===== config.mk =====
export PLATFORM = asap7
export DESIGN_NAME = seq_det_logger
export DESIGN_NICKNAME = d
export VERILOG_FILES = /design/src/rtl/seq_det_logger.sv
export SDC_FILE = /design/constraint.sdc
export NUM_CORES = 1
export LEC_CHECK = 0
export BUFFER_PORTS_ARGS = -buffer_cell BUFx2_ASAP7_75t_R
export CAP_MARGIN = 30
export CORE_AREA = 1.5 1.5 12.2 12.4
export CORNER = WC
export DETAILED_ROUTE_END_ITERATION = 6
export DIE_AREA = 0 0 13.7 13.9
export PLACE_DENSITY = 0.54
export SETUP_SLACK_MARGIN = 40.0
export SLEW_MARGIN = 25
export SYNTH_ARGS = -nofsm -noshare
export SYNTH_HDL_FRONTEND = slang
export SYNTH_SLANG_ARGS = --single-unit

===== constraint.sdc =====
# times in ps, capacitances in fF
create_clock -name clk -period 1100 [get_ports clk]
set_clock_uncertainty 5 [all_clocks]
set_input_delay 55 -clock clk [delete_from_list [all_inputs] [get_ports clk]]
set_output_delay 55 -clock clk [all_outputs]
set_load 2 [all_outputs]

===== src/rtl/seq_det_logger.sv =====
// Timestamped event logger for an upstream sequence detector.
// A free-running counter stamps each det pulse; stamps are queued in a small
// FIFO and drained by a ready-driven consumer. Events are dropped on overflow
// unless a pop frees a slot in the same cycle.
// Optional feature: define SEQ_LOG_DROPCNT_EN to add a saturating drop counter.
module seq_det_logger #(
  parameter int unsigned TS_W  = 8,
  parameter int unsigned DEPTH = 4
) (
  input  logic                       clk,
  input  logic                       rst,
  input  logic                       det,
  input  logic                       out_ready,
  input  logic                       clr_ovf,
  output logic                       out_valid,
  output logic [TS_W-1:0]            out_ts,
  output logic [$clog2(DEPTH):0]     level,
  output logic                       ovf,
`ifdef SEQ_LOG_DROPCNT_EN
  output logic [7:0]                 drop_cnt,
`endif
  output logic [7:0]                 evt_cnt
);

  localparam int unsigned PtrW = $clog2(DEPTH);
  localparam int unsigned LvlW = PtrW + 1;

  logic [TS_W-1:0] ts_q;
  logic [PtrW-1:0] wr_ptr_q, rd_ptr_q;
  logic [LvlW-1:0] level_q;
  logic            ovf_q;
  logic [7:0]      evt_cnt_q;
  logic [TS_W-1:0] mem_q [DEPTH];

  logic push, pop, drop;

  // Handshake decode; a pop frees a slot so a full FIFO can still accept.
  always_comb begin
    pop  = (level_q != '0) & out_ready;
    push = det & ((level_q < LvlW'(DEPTH)) | pop);
    drop = det & ~push;
  end

  // Free-running timestamp, pointers, occupancy and status flags.
  always_ff @(posedge clk or negedge rst) begin
    if (!rst) begin
      ts_q      <= '0;
      wr_ptr_q  <= '0;
      rd_ptr_q  <= '0;
      level_q   <= '0;
      ovf_q     <= 1'b0;
      evt_cnt_q <= '0;
    end else begin
      ts_q <= ts_q + TS_W'(1);
      if (push) wr_ptr_q <= wr_ptr_q + PtrW'(1);
      if (pop)  rd_ptr_q <= rd_ptr_q + PtrW'(1);
      if (push && !pop)      level_q <= level_q + LvlW'(1);
      else if (pop && !push) level_q <= level_q - LvlW'(1);
      // A drop in the same cycle as a clear must leave the flag set.
      if (drop)         ovf_q <= 1'b1;
      else if (clr_ovf) ovf_q <= 1'b0;
      if (push && evt_cnt_q != 8'hFF) evt_cnt_q <= evt_cnt_q + 8'd1;
    end
  end

  // Stamp storage; deliberately not reset, contents are gated by out_valid.
  always_ff @(posedge clk) begin
    if (push) mem_q[wr_ptr_q] <= ts_q;
  end

`ifdef SEQ_LOG_DROPCNT_EN
  logic [7:0] drop_cnt_q;

  // Saturating count of dropped events; unaffected by clr_ovf.
  always_ff @(posedge clk or negedge rst) begin
    if (!rst) begin
      drop_cnt_q <= '0;
    end else if (drop && drop_cnt_q != 8'hFF) begin
      drop_cnt_q <= drop_cnt_q + 8'd1;
    end
  end

  assign drop_cnt = drop_cnt_q;
`endif

  // Outputs come straight from registered state; head stamp read from storage.
  always_comb begin
    out_valid = (level_q != '0);
    out_ts    = mem_q[rd_ptr_q];
    level     = level_q;
    ovf       = ovf_q;
    evt_cnt   = evt_cnt_q;
  end

endmodule


# Word-level counts from Yosys, hierarchy flattened
# Memories as Yosys holds them, arrays and structs flattened.
# Cells that the tools add are included.
dict set report word_totals {
  rom_bits 0
  ram_bits 32
  mem_count 1
  latchBits 0
  output_inout_bits 21
  reg_bits 24
  inputBits 5
}
# name depth word_bits read_ports rd_clocked_by_memory_dff wr line_no
set memory_table {}
lappend memory_table {mem_q 4 8 1 0 1 33} ;# logic [TS_W-1:0] mem_q [DEPTH];
dict set report classes {
  addsub 6
  muxes 6
  n_bitwise 5
  mul 0
  shift 0
  div_mod_pow 0
  n_eq_ne 1
  magnitude_cmp 1
  n_reduce_logical 8
}
# op count
set ops {}
lappend ops {{$add A8 B1 Y8 const B} 2}
lappend ops {{$ne A8 B8 Y1 const B} 1}
lappend ops {{$mux W3} 2}
lappend ops {{$add A2 B1 Y2 const B} 2}
lappend ops {{$mux W1} 4}
lappend ops {{$reduce_bool A2 Y1} 2}
lappend ops {{$add A3 B1 Y3 const B} 1}
lappend ops {{$and A1 B1 Y1} 3}
lappend ops {{$logic_and A1 B1 Y1} 3}
lappend ops {{$lt A3 B3 Y1 const B} 1}
lappend ops {{$reduce_bool A3 Y1} 1}
lappend ops {{$sub A3 B1 Y3 const B} 1}
lappend ops {{$logic_not A1 Y1} 2}
lappend ops {{$not A1 Y1} 1}
lappend ops {{$or A1 B1 Y1} 1}

# Depth between registers and ports, before layout
# Gate-level depths: netlist of the first run.
dict set report depth {
  ltp_word 8
  mapped_depth 8
  ltp_nobuf 6
}

# Least setup slack after synthesis of the first run
# No wires, ideal clock.
dict set report synth_path {
  path_kind {register to register}
  from {register ts_q[0]}
  to {register ts_q[7]}
  path_stages_with_launch 6
  arrival_ps 341.8
  slack_ps 718.7
  synth_period_minus_slack_ps 381.3
  path_cell_list {DFFASRHQNx1 -> BUFx3 -> OR4x1 -> OR3x1 -> OR2x2 -> XOR2x2}
}
dict set report synth_between {
  elab_chain_len 1
}
# element line_no
set synth_rtl {}
lappend synth_rtl {{from (decl)} 28} ;# logic [TS_W-1:0] ts_q;
lappend synth_rtl {{from (signal assigned)} 54} ;# ts_q <= ts_q + TS_W'(1);
lappend synth_rtl {{$add A8 B1 Y8} 54}
# No other way between the ends.
# A chain may end at the register's enable or synchronous reset.

# Worst setup path in the final report of the first run
dict set report layout_path {
  from {register rd_ptr_q[0]}
  to {output out_ts[2]}
}
dict set report layout_between {
  elab_chain_len 1
}
# element line_no
set layout_rtl {}
lappend layout_rtl {{from (decl)} 29} ;# logic [PtrW-1:0] wr_ptr_q, rd_ptr_q;
lappend layout_rtl {{from (signal assigned)} 56} ;# if (pop) rd_ptr_q <= rd_ptr_q + PtrW'(1);
lappend layout_rtl {{$mem_v2 Z4 W8} n/a}
lappend layout_rtl {{to (decl)} 16} ;# output logic [TS_W-1:0] out_ts,
# No other way between the ends.

==> results of run 1 <==
-- flip-flops by register name, indices dropped and copies added, names as in the netlist --
register	count
evt_cnt	8
ts_q	8
ovf	1
mem_q	32
wr_ptr_q	2
rd_ptr_q	2
level	3
-- what timing repair did --
action	in CTS	in global routing
hold endpoints to repair	25	0
setup endpoints to repair	0	0
hold buffers	2	0
-- Yosys cell counts --
master and count:
DFFHQNx1 32, NOR2x1 12, INVx1 36, NAND2x1 28, OR5x1 2, AND2x2 20
XOR2x2 5, BUFx4f 2, BUFx2 10, OR3x1 11, OR4x1 2, OAI21x1 5
BUFx3 5, XNOR2x2 5, AO32x1 1, XNOR2x1 1, OA211x2 9, AOI221x1 1
DFFASRHQNx1 24, AOI21x1 21, TIEHIx1 1, AO21x1 20, OR2x2 1, FAx1 1
BUFx6f 1, AND3x1 7, OA21x2 19
-- metrics by stage --
stage               area [um^2]  setup slack [ps]  total power [mW]  hold WS, ps
floorplan                  40.0               719             0.173         21.8
global placement           42.6               665             0.191         75.0
detailed placement         42.9               663             0.191         75.3
CTS                        44.1               560             0.220         5.61
global route               44.4               541             0.228         2.95
finish                     44.4               567             0.218         5.25
-- logic make-up (layout without fill, tap and decap cells) --
group	after synthesis	in the layout	synth area share (%)
fa+ha+maj	1	1	0.523
other cells	1	24	0.112
flops	56	56	47.2
simple gates	83	83	18.8
xor+xnor	11	11	4.56
buf+inv	54	76	8.00
compound gates	76	76	20.7
-- per-layer routing --
metal | vias to the layer above | GRT usage, % | wire length (um)
M1 | 967 | - | -
M2 | 1321 | 10.2 | 296
M3 | 80 | 8.02 | 300
M4 | 17 | 1.73 | 38
M5 | 0 | 1.27 | 17
M6 | 0 | 0 | 0
M7 | - | 0 | 0
-- final timing paths --
path,from,end,depth (start not counted)
max,rd_ptr_q[0]$_DFFE_PN0P_,out_ts[2],5
min in group clk,det,ovf$_DFFE_PN0P_,2
min,rst,evt_cnt[2]$_DFFE_PN0P_,2
min reg2reg,mem_q[2][3]$_DFFE_PP_,mem_q[2][3]$_DFFE_PP_,1
max reg2reg,ts_q[0]$_DFF_PN0_,ts_q[7]$_DFF_PN0_,4
max in group asynchronous,rst,rd_ptr_q[0]$_DFFE_PN0P_,2
-- final cells by class --
cell class	instances	share of cell area, %
flip-flops and latches	56	41.5
repair buffers	32	5.65
well taps	78	5.13
multi-input cells	171	39.3
inverters	36	3.55
clock inverters	1	0.0986
tie cells	24	2.37
clock buffers	7	2.40
-- worst max-delay path, stage by stage, from the launching register on --
cell and delay [ps]:
DFFASRHQNx1 104, BUFx2 116, NAND2x1 28, OA211x2 59, AO21x1 35, BUFx2 35
-- power by group through the flow --
stage                     clock (mW)  sequential (mW)  combinational (mW)
after floorplan                    0           0.0943              0.0782
after global placement             0           0.0979              0.0926
after detailed placement           0           0.0981              0.0934
after CTS                     0.0304           0.0962              0.0936
after global routing          0.0317           0.0976              0.0988
final                         0.0298           0.0959              0.0925
==> metrics.yaml, run 1 <==
status: "finished, final reports clean"
rows: 39
die_area_um2: 190
clock_power_share_pct: 13.6
layout-drive-gt1-share_pct: 30.0
multi_input_area_um2: 17.4
ys_ff_latch: 56
clk_latency_ps: 86
setup_viol: 0
synth.distinct_cells: 27
cts_setup_buffers: 0
core_um2: 112
final_common_cell: "INVx1"
dp_cells: 393
max_freq_mhz: 1880
cp_max_fo: 32
grt_pass1_vias: 2174
reg2reg_slack_ps: 684
p_comb_share_pct: 42.4
place_hpwl_um: 479
maxSlewHeadroom_pct: 33.4
fill_cells: 575
seq_area_um2: 18.4
drtPass1Iterations: 2
maxCapViolCount: 0
cts_resized: 0
fin_crit_sh_pct: 48.5
vias: 2385
worstSetupEndpointType: "primary output"
fin_tns_setup_ps: 0
p_int_mw: 0.143
final_cell_mix: "INVx1, DFFHQNx1, NAND2x1, BUFx2"
cp-start-kind: "flip-flop"
nets: 332
grt_max_degree: 33
drt_iter0_markers: 62
synthesis.area_um2: 39.0
io_pins: 26
min_path_type: "input pin to async pin"
gp_congestion: 0.523
clkTransAtPathRegs_ps: 43
fin_util_pct: 39.6
area_growth_pct: 13.7
fp.dieH_um: 13.9
grt_setup_unrepaired: "false"
clock_path_buffers: 2
slew_violations: 0
worst_ir_drop_vdd_v: 0.00176
cts_max_level: 2
yosysTopAreaCellShare_pct: 23.9
antenna_left: 0
p_sw_mw: 0.0745
drc: 0
wl_um: 652
via_per_inst: 5.89
cts_buffers: 5
p_per_area_nw_per_um2: 4920
die_w_um: 13.7
swShare_pct: 34.1
grt-ovfl-total: 0
portBuffers: 25
clock_sinks: 56
p_leak_nw: 455
synth_top_cell_by_area: "DFFHQNx1"
netlist_instances: 282
start_util_pct: 34.8
synth_seq_area_share_pct: 47.2
synthTopCellsByArea: "DFFHQNx1, DFFASRHQNx1, AOI21x1"
worstPathArrival_ps: 473
grt_util_all_layers_pct: 4.33
fin_cells: 405
hold_viol: 0
cts_tree: "done"
yosysWarningCount: 1
avgSynthCellArea_um2: 0.138
wl_per_cell_um: 1.61
period_needed_ps: 533
seq_power_share_pct: 43.9
required_ps: 1040
worst_pin_slew_ps: 213
worstSetupPathType: "flip-flop to primary output"
antenna_cells: 0
ctsRootBufferMaster: "BUFx4"
grt_first_pass_wirelength_mm: 1.09
(Power assumes the default switching activity.)
==> run 2, diff against run 1 <==
--- a/config.mk
+++ b/config.mk
@@ -11,7 +11,7 @@
 export CORNER = WC
 export DETAILED_ROUTE_END_ITERATION = 6
 export DIE_AREA = 0 0 13.7 13.9
-export PLACE_DENSITY = 0.54
+export PLACE_DENSITY = 0.56
 export SETUP_SLACK_MARGIN = 40.0
 export SLEW_MARGIN = 25
 export SYNTH_ARGS = -nofsm -noshare
==> constraint.sdc (replaced) <==
# times in ps, capacitances in fF
create_clock -name clk -period 490 [get_ports clk]
set_clock_uncertainty 5 [all_clocks]
set_input_delay 24.5 -clock clk [delete_from_list [all_inputs] [get_ports clk]]
set_output_delay 24.5 -clock clk [all_outputs]
set_load 2 [all_outputs]
==> run 2 against run 1 <==
Core utilization rose by 0.30 points; sequential cell count did not move; power rose by 120%; critical endpoint is now out_ts[3]; cell count rose by 2.5%.
==> metrics.yaml, run 2 (same netlist as run 1, synthesis figures left out) <==
drc: 0
drtPass1Iterations: 2
worst_ir_drop_vdd_v: 0.00380
die_area_um2: 190
core_um2: 112
max_freq_mhz: 2310
wl_per_cell_um: 1.59
grt_pass1_vias: 2226
fin_tns_setup_ps: 0
area_growth_pct: 14.6
route.m4.wl_um: 45
worstPathArrival_ps: 403
start_util_pct: 34.8
grt_first_pass_wirelength_mm: 1.07
cts_max_level: 2
hold_viol: 0
cp_max_fo: 34
placed_area_um2: 43.1
nets: 342
cts_buffers: 5
p_leak_nw: 457
drt_iter0_markers: 45
wl_um: 661
rows: 39
status: "finished, final reports clean"
cts_tree: "done"
wl_m2_um: 288
clk_latency_ps: 84
clock_sinks: 56
maxCapViolCount: 0
largest_register_ffs: 32
clkTransAtPathRegs_ps: 43
cp-start-kind: "flip-flop"
worstSetupEndpointType: "primary output"
clock_path_buffers: 2
via_per_inst: 5.68
final_cell_mix: "INVx1, BUFx2, DFFHQNx1, NAND2x1"
min_path_type: "input pin to async pin"
holdWs_ps: 0.146
fin_crit_sh_pct: 88.2
fin_area_um2: 44.7
finalPower_mw: 0.475
dr_wl_m3_um: 320
dp_cells: 397
fp.dieH_um: 13.9
top_register: "mem_q"
fin_ws_ps: 57.9
period_needed_ps: 432
place_hpwl_um: 465
grt_setup_unrepaired: "false"
io_pins: 26
p_per_area_nw_per_um2: 10600
place_ws_ps: 102
layout-drive-gt1-share_pct: 31.8
fin_util_pct: 39.9
worst_pin_slew_ps: 166
vias: 2356
ctsRootBufferMaster: "BUFx4"
grt-ovfl-total: 0
fin_cells: 415
setup_viol: 0
antenna_cells: 0
slew_violations: 0
cts_setup_buffers: 0
maxSlewHeadroom_pct: 48.2
required_ps: 461
portBuffers: 25
die_w_um: 13.7
grt_max_degree: 35
antenna_left: 0
worstSetupPathType: "flip-flop to primary output"
grt_util_all_layers_pct: 4.29
gp_congestion: 0.524
## run 2: metal layers
| layer | up-vias | GRT usage, % | share of wire, % |
|---|---|---|---|
| M1 | 987 | - | - |
| M2 | 1285 | 9.67 | 44 |
| M3 | 75 | 8.57 | 48 |
| M4 | 9 | 1.87 | 6.8 |
| M5 | 0 | 0.783 | 1.1 |
| M6 | 0 | 0 | 0 |
| M7 | - | 0 | 0 |
## run 2: final cells by class
cell class              instances  area, um^2
clock buffers                   6       0.627
repair buffers                 42        3.24
inverters                      36        1.57
well taps                      78        2.27
clock inverters                 2      0.0875
multi-input cells             171        17.4
fillers                       571        67.3
tie cells                      24        1.05
flip-flops and latches         56        18.4
## run 2: worst paths after layout
| kind | startpoint | endpoint | slack [ps] | cells past startpoint |
|---|---|---|---|---|
| max in group asynchronous | rst | ts_q[6]$_DFF_PN0_ | 438 | 3 |
| max reg2reg | ts_q[3]$_DFF_PN0_ | ts_q[7]$_DFF_PN0_ | 98 | 4 |
| max | rd_ptr_q[0]$_DFFE_PN0P_ | out_ts[3] | 58 | 5 |
| min in group clk | out_ready | level[1]$_DFFE_PN0P_ | 20 | 5 |
| min | rst | level[0]$_DFFE_PN0P_ | 0.1 | 3 |
| min reg2reg | mem_q[2][0]$_DFFE_PP_ | mem_q[2][0]$_DFFE_PP_ | 74 | 1 |
## run 2: power breakdown
part | internal, mW | switching [mW] | leakage [nW]
Combinational | 0.111 | 0.103 | 282
Clock | 0.0181 | 0.0317 | 10.8
Sequential | 0.178 | 0.0320 | 164
## run 2: worst max-delay path: stages (launching register included)
cell and delay (ps):
DFFASRHQNx1 88, BUFx5 69, NAND2x1 23, OA211x2 54
AO21x1 38, BUFx2 36
## run 2: repair_timing
| item | in CTS | in global routing |
|---|---|---|
| endpoints found under the setup margin | 3 | 7 |
| hold buffers | 8 | 0 |
| gates resized for setup | 1 | 2 |
| endpoints found under the hold margin | 27 | 0 |
==> run 3, diff against run 2 <==
--- a/config.mk
+++ b/config.mk
@@ -7,10 +7,11 @@
 export LEC_CHECK = 0
 export BUFFER_PORTS_ARGS = -buffer_cell BUFx2_ASAP7_75t_R
 export CAP_MARGIN = 30
-export CORE_AREA = 1.5 1.5 12.2 12.4
+export CORE_AREA = 0.8 0.8 11.5 11.7
 export CORNER = WC
 export DETAILED_ROUTE_END_ITERATION = 6
-export DIE_AREA = 0 0 13.7 13.9
+export DIE_AREA = 0 0 12.3 12.5
+export MAX_ROUTING_LAYER = M5
 export PLACE_DENSITY = 0.56
 export SETUP_SLACK_MARGIN = 40.0
 export SLEW_MARGIN = 25
==> run 3 against run 2 <==
Sequential share of layout area is 0.67 points lower; largest power group unchanged; non-clock buffer count rose by 2; die area down 19%; first-iteration DRC count is 44% higher; core utilization shrank 0.35 points; sequential power is essentially flat; critical endpoint unchanged; cell area is 1.7% higher; register-to-register slack improved by 5 ps.
==> metrics.yaml, run 3 (same netlist as run 1, synthesis figures left out) <==
place_hpwl_um: 448
wl_per_cell_um: 1.53
grt_first_pass_wirelength_mm: 1.05
hold_viol: 0
fin_tns_setup_ps: 0
worstSetupEndpointType: "primary output"
die_area_um2: 154
max_freq_mhz: 2340
fp.dieH_um: 12.5
cp-start-kind: "flip-flop"
route.m4.wl_um: 29
cts_tree: "done"
clkTransAtPathRegs_ps: 45
period_needed_ps: 427
antenna_left: 0
grt-ovfl-total: 0
p_per_area_nw_per_um2: 10900
place_ws_ps: 103
worst_ir_drop_vdd_v: 0.00444
final_cell_mix: "BUFx2, INVx1, DFFHQNx1, NAND2x1"
slowest_stage: "DFFASRHQNx1"
nets: 344
finalPower_mw: 0.497
io_pins: 26
crit_family: "flip-flops"
p_leak_nw: 472
rows: 40
layout-drive-gt1-share_pct: 32.7
slew_violations: 0
top_register: "mem_q"
wl_um: 641
fin_crit_sh_pct: 87.1
vias: 2394
ctsRootBufferMaster: "BUFx4"
drtPass1Iterations: 4
largest_register_ffs: 32
status: "finished, final reports clean"
maxCapViolCount: 0
cts_buffers: 5
grt_util_all_layers_pct: 6.95
drt_iter0_markers: 65
required_ps: 461
cts_max_level: 2
final_common_cell: "BUFx2"
maxSlewHeadroom_pct: 48.9
min_path_type: "input pin to flip-flop"
portBuffers: 25
drc: 0
area_growth_pct: 16.5
setup_viol: 0
grt_max_degree: 33
worstSetupPathType: "flip-flop to primary output"
dr_wl_m3_um: 309
cp_max_fo: 32
clock_path_buffers: 2
clock_sinks: 56
grt_setup_unrepaired: "false"
antenna_cells: 0
gp_congestion: 0.566
die_w_um: 12.3
fin_ws_ps: 63.3
worst_pin_slew_ps: 164
core_um2: 115
grt_pass1_vias: 2261
clk_latency_ps: 87
via_per_inst: 5.71
worst-path-buf-inv: 2
wl_m2_um: 293
path_cells: "BUFx6f, NAND2x1, OA211x2, AO21x1, BUFx2"
holdWs_ps: 19.1
start_util_pct: 34.0
worstPathArrival_ps: 397
slowest_delay_ps: 100
[run 3: changes by cell type in the layout (fill, tap and decap cells not counted)]
cell / change
BUFx10: +1
BUFx2: +2
BUFx5: -2
BUFx6f: +1
INVx1: -2
INVx3: +1
BUFx24: +1
[run 3: what timing repair did]
item,4_1_cts,5_1_grt
gates resized for setup,4,0
endpoints found under the hold margin,27,0
setup endpoints to repair,8,8
setup buffers,0,1
pin swaps,0,0
hold buffers,9,0
[run 3: metrics by stage]
step | cells | util [%] | instance area [um^2]
floorplan | 305 | - | 40.0
global placement | 399 | 37.6 | 43.2
CTS | 416 | 39.3 | 45.1
global route | 419 | 39.6 | 45.4
detailed placement | 399 | 37.6 | 43.2
finish | 419 | 39.6 | 45.4
[run 3: final timing paths]
path / cells past startpoint / slack, ps / startpoint / endpoint
min in group asynchronous: 4 / 21 / rst / ts_q[6]$_DFF_PN0_
worst min-delay path: 5 / 19 / out_ready / level[1]$_DFFE_PN0P_
worst min register to register: 1 / 74 / mem_q[2][2]$_DFFE_PP_ / mem_q[2][2]$_DFFE_PP_
worst max register to register: 4 / 102 / ts_q[3]$_DFF_PN0_ / ts_q[7]$_DFF_PN0_
max in group asynchronous: 4 / 415 / rst / ts_q[3]$_DFF_PN0_
worst max-delay path: 5 / 63 / rd_ptr_q[0]$_DFFE_PN0P_ / out_ts[3]
[run 3: cell type report]
| cell class | count | area (um^2) |
|---|---|---|
| Fill cell | 556 | 69.4 |
| Tie cell | 24 | 1.05 |
| Tap cell | 80 | 2.33 |
| Clock buffer | 7 | 1.15 |
| Timing Repair Buffer | 44 | 3.41 |
| Multi-Input combinational cell | 171 | 17.4 |
| Inverter | 36 | 1.57 |
| Sequential cell | 56 | 18.4 |
| Clock inverter | 1 | 0.0729 |
[run 3: metal layers]
layer,GRT usage [%],vias to the layer above,part of all wire [%]
M5,0.877,0,1.2
M6,-,0,0
M3,10.9,68,48
M2,12.6,1322,46
M4,1.57,13,4.5
M7,-,-,0
M1,-,991,-
[run 3: tightest hold or removal path, stage by stage]
cell and delay [ps]:
BUFx2 20, BUFx2 34, NAND2x1 22, OAI21x1 26, AOI21x1 14
[run 3: where the power goes]
part	total, mW	switching (mW)	internal (mW)
sequential	0.211	0.0325	0.178
clock	0.0720	0.0341	0.0379
combinational	0.215	0.102	0.112
total	0.497	0.169	0.328
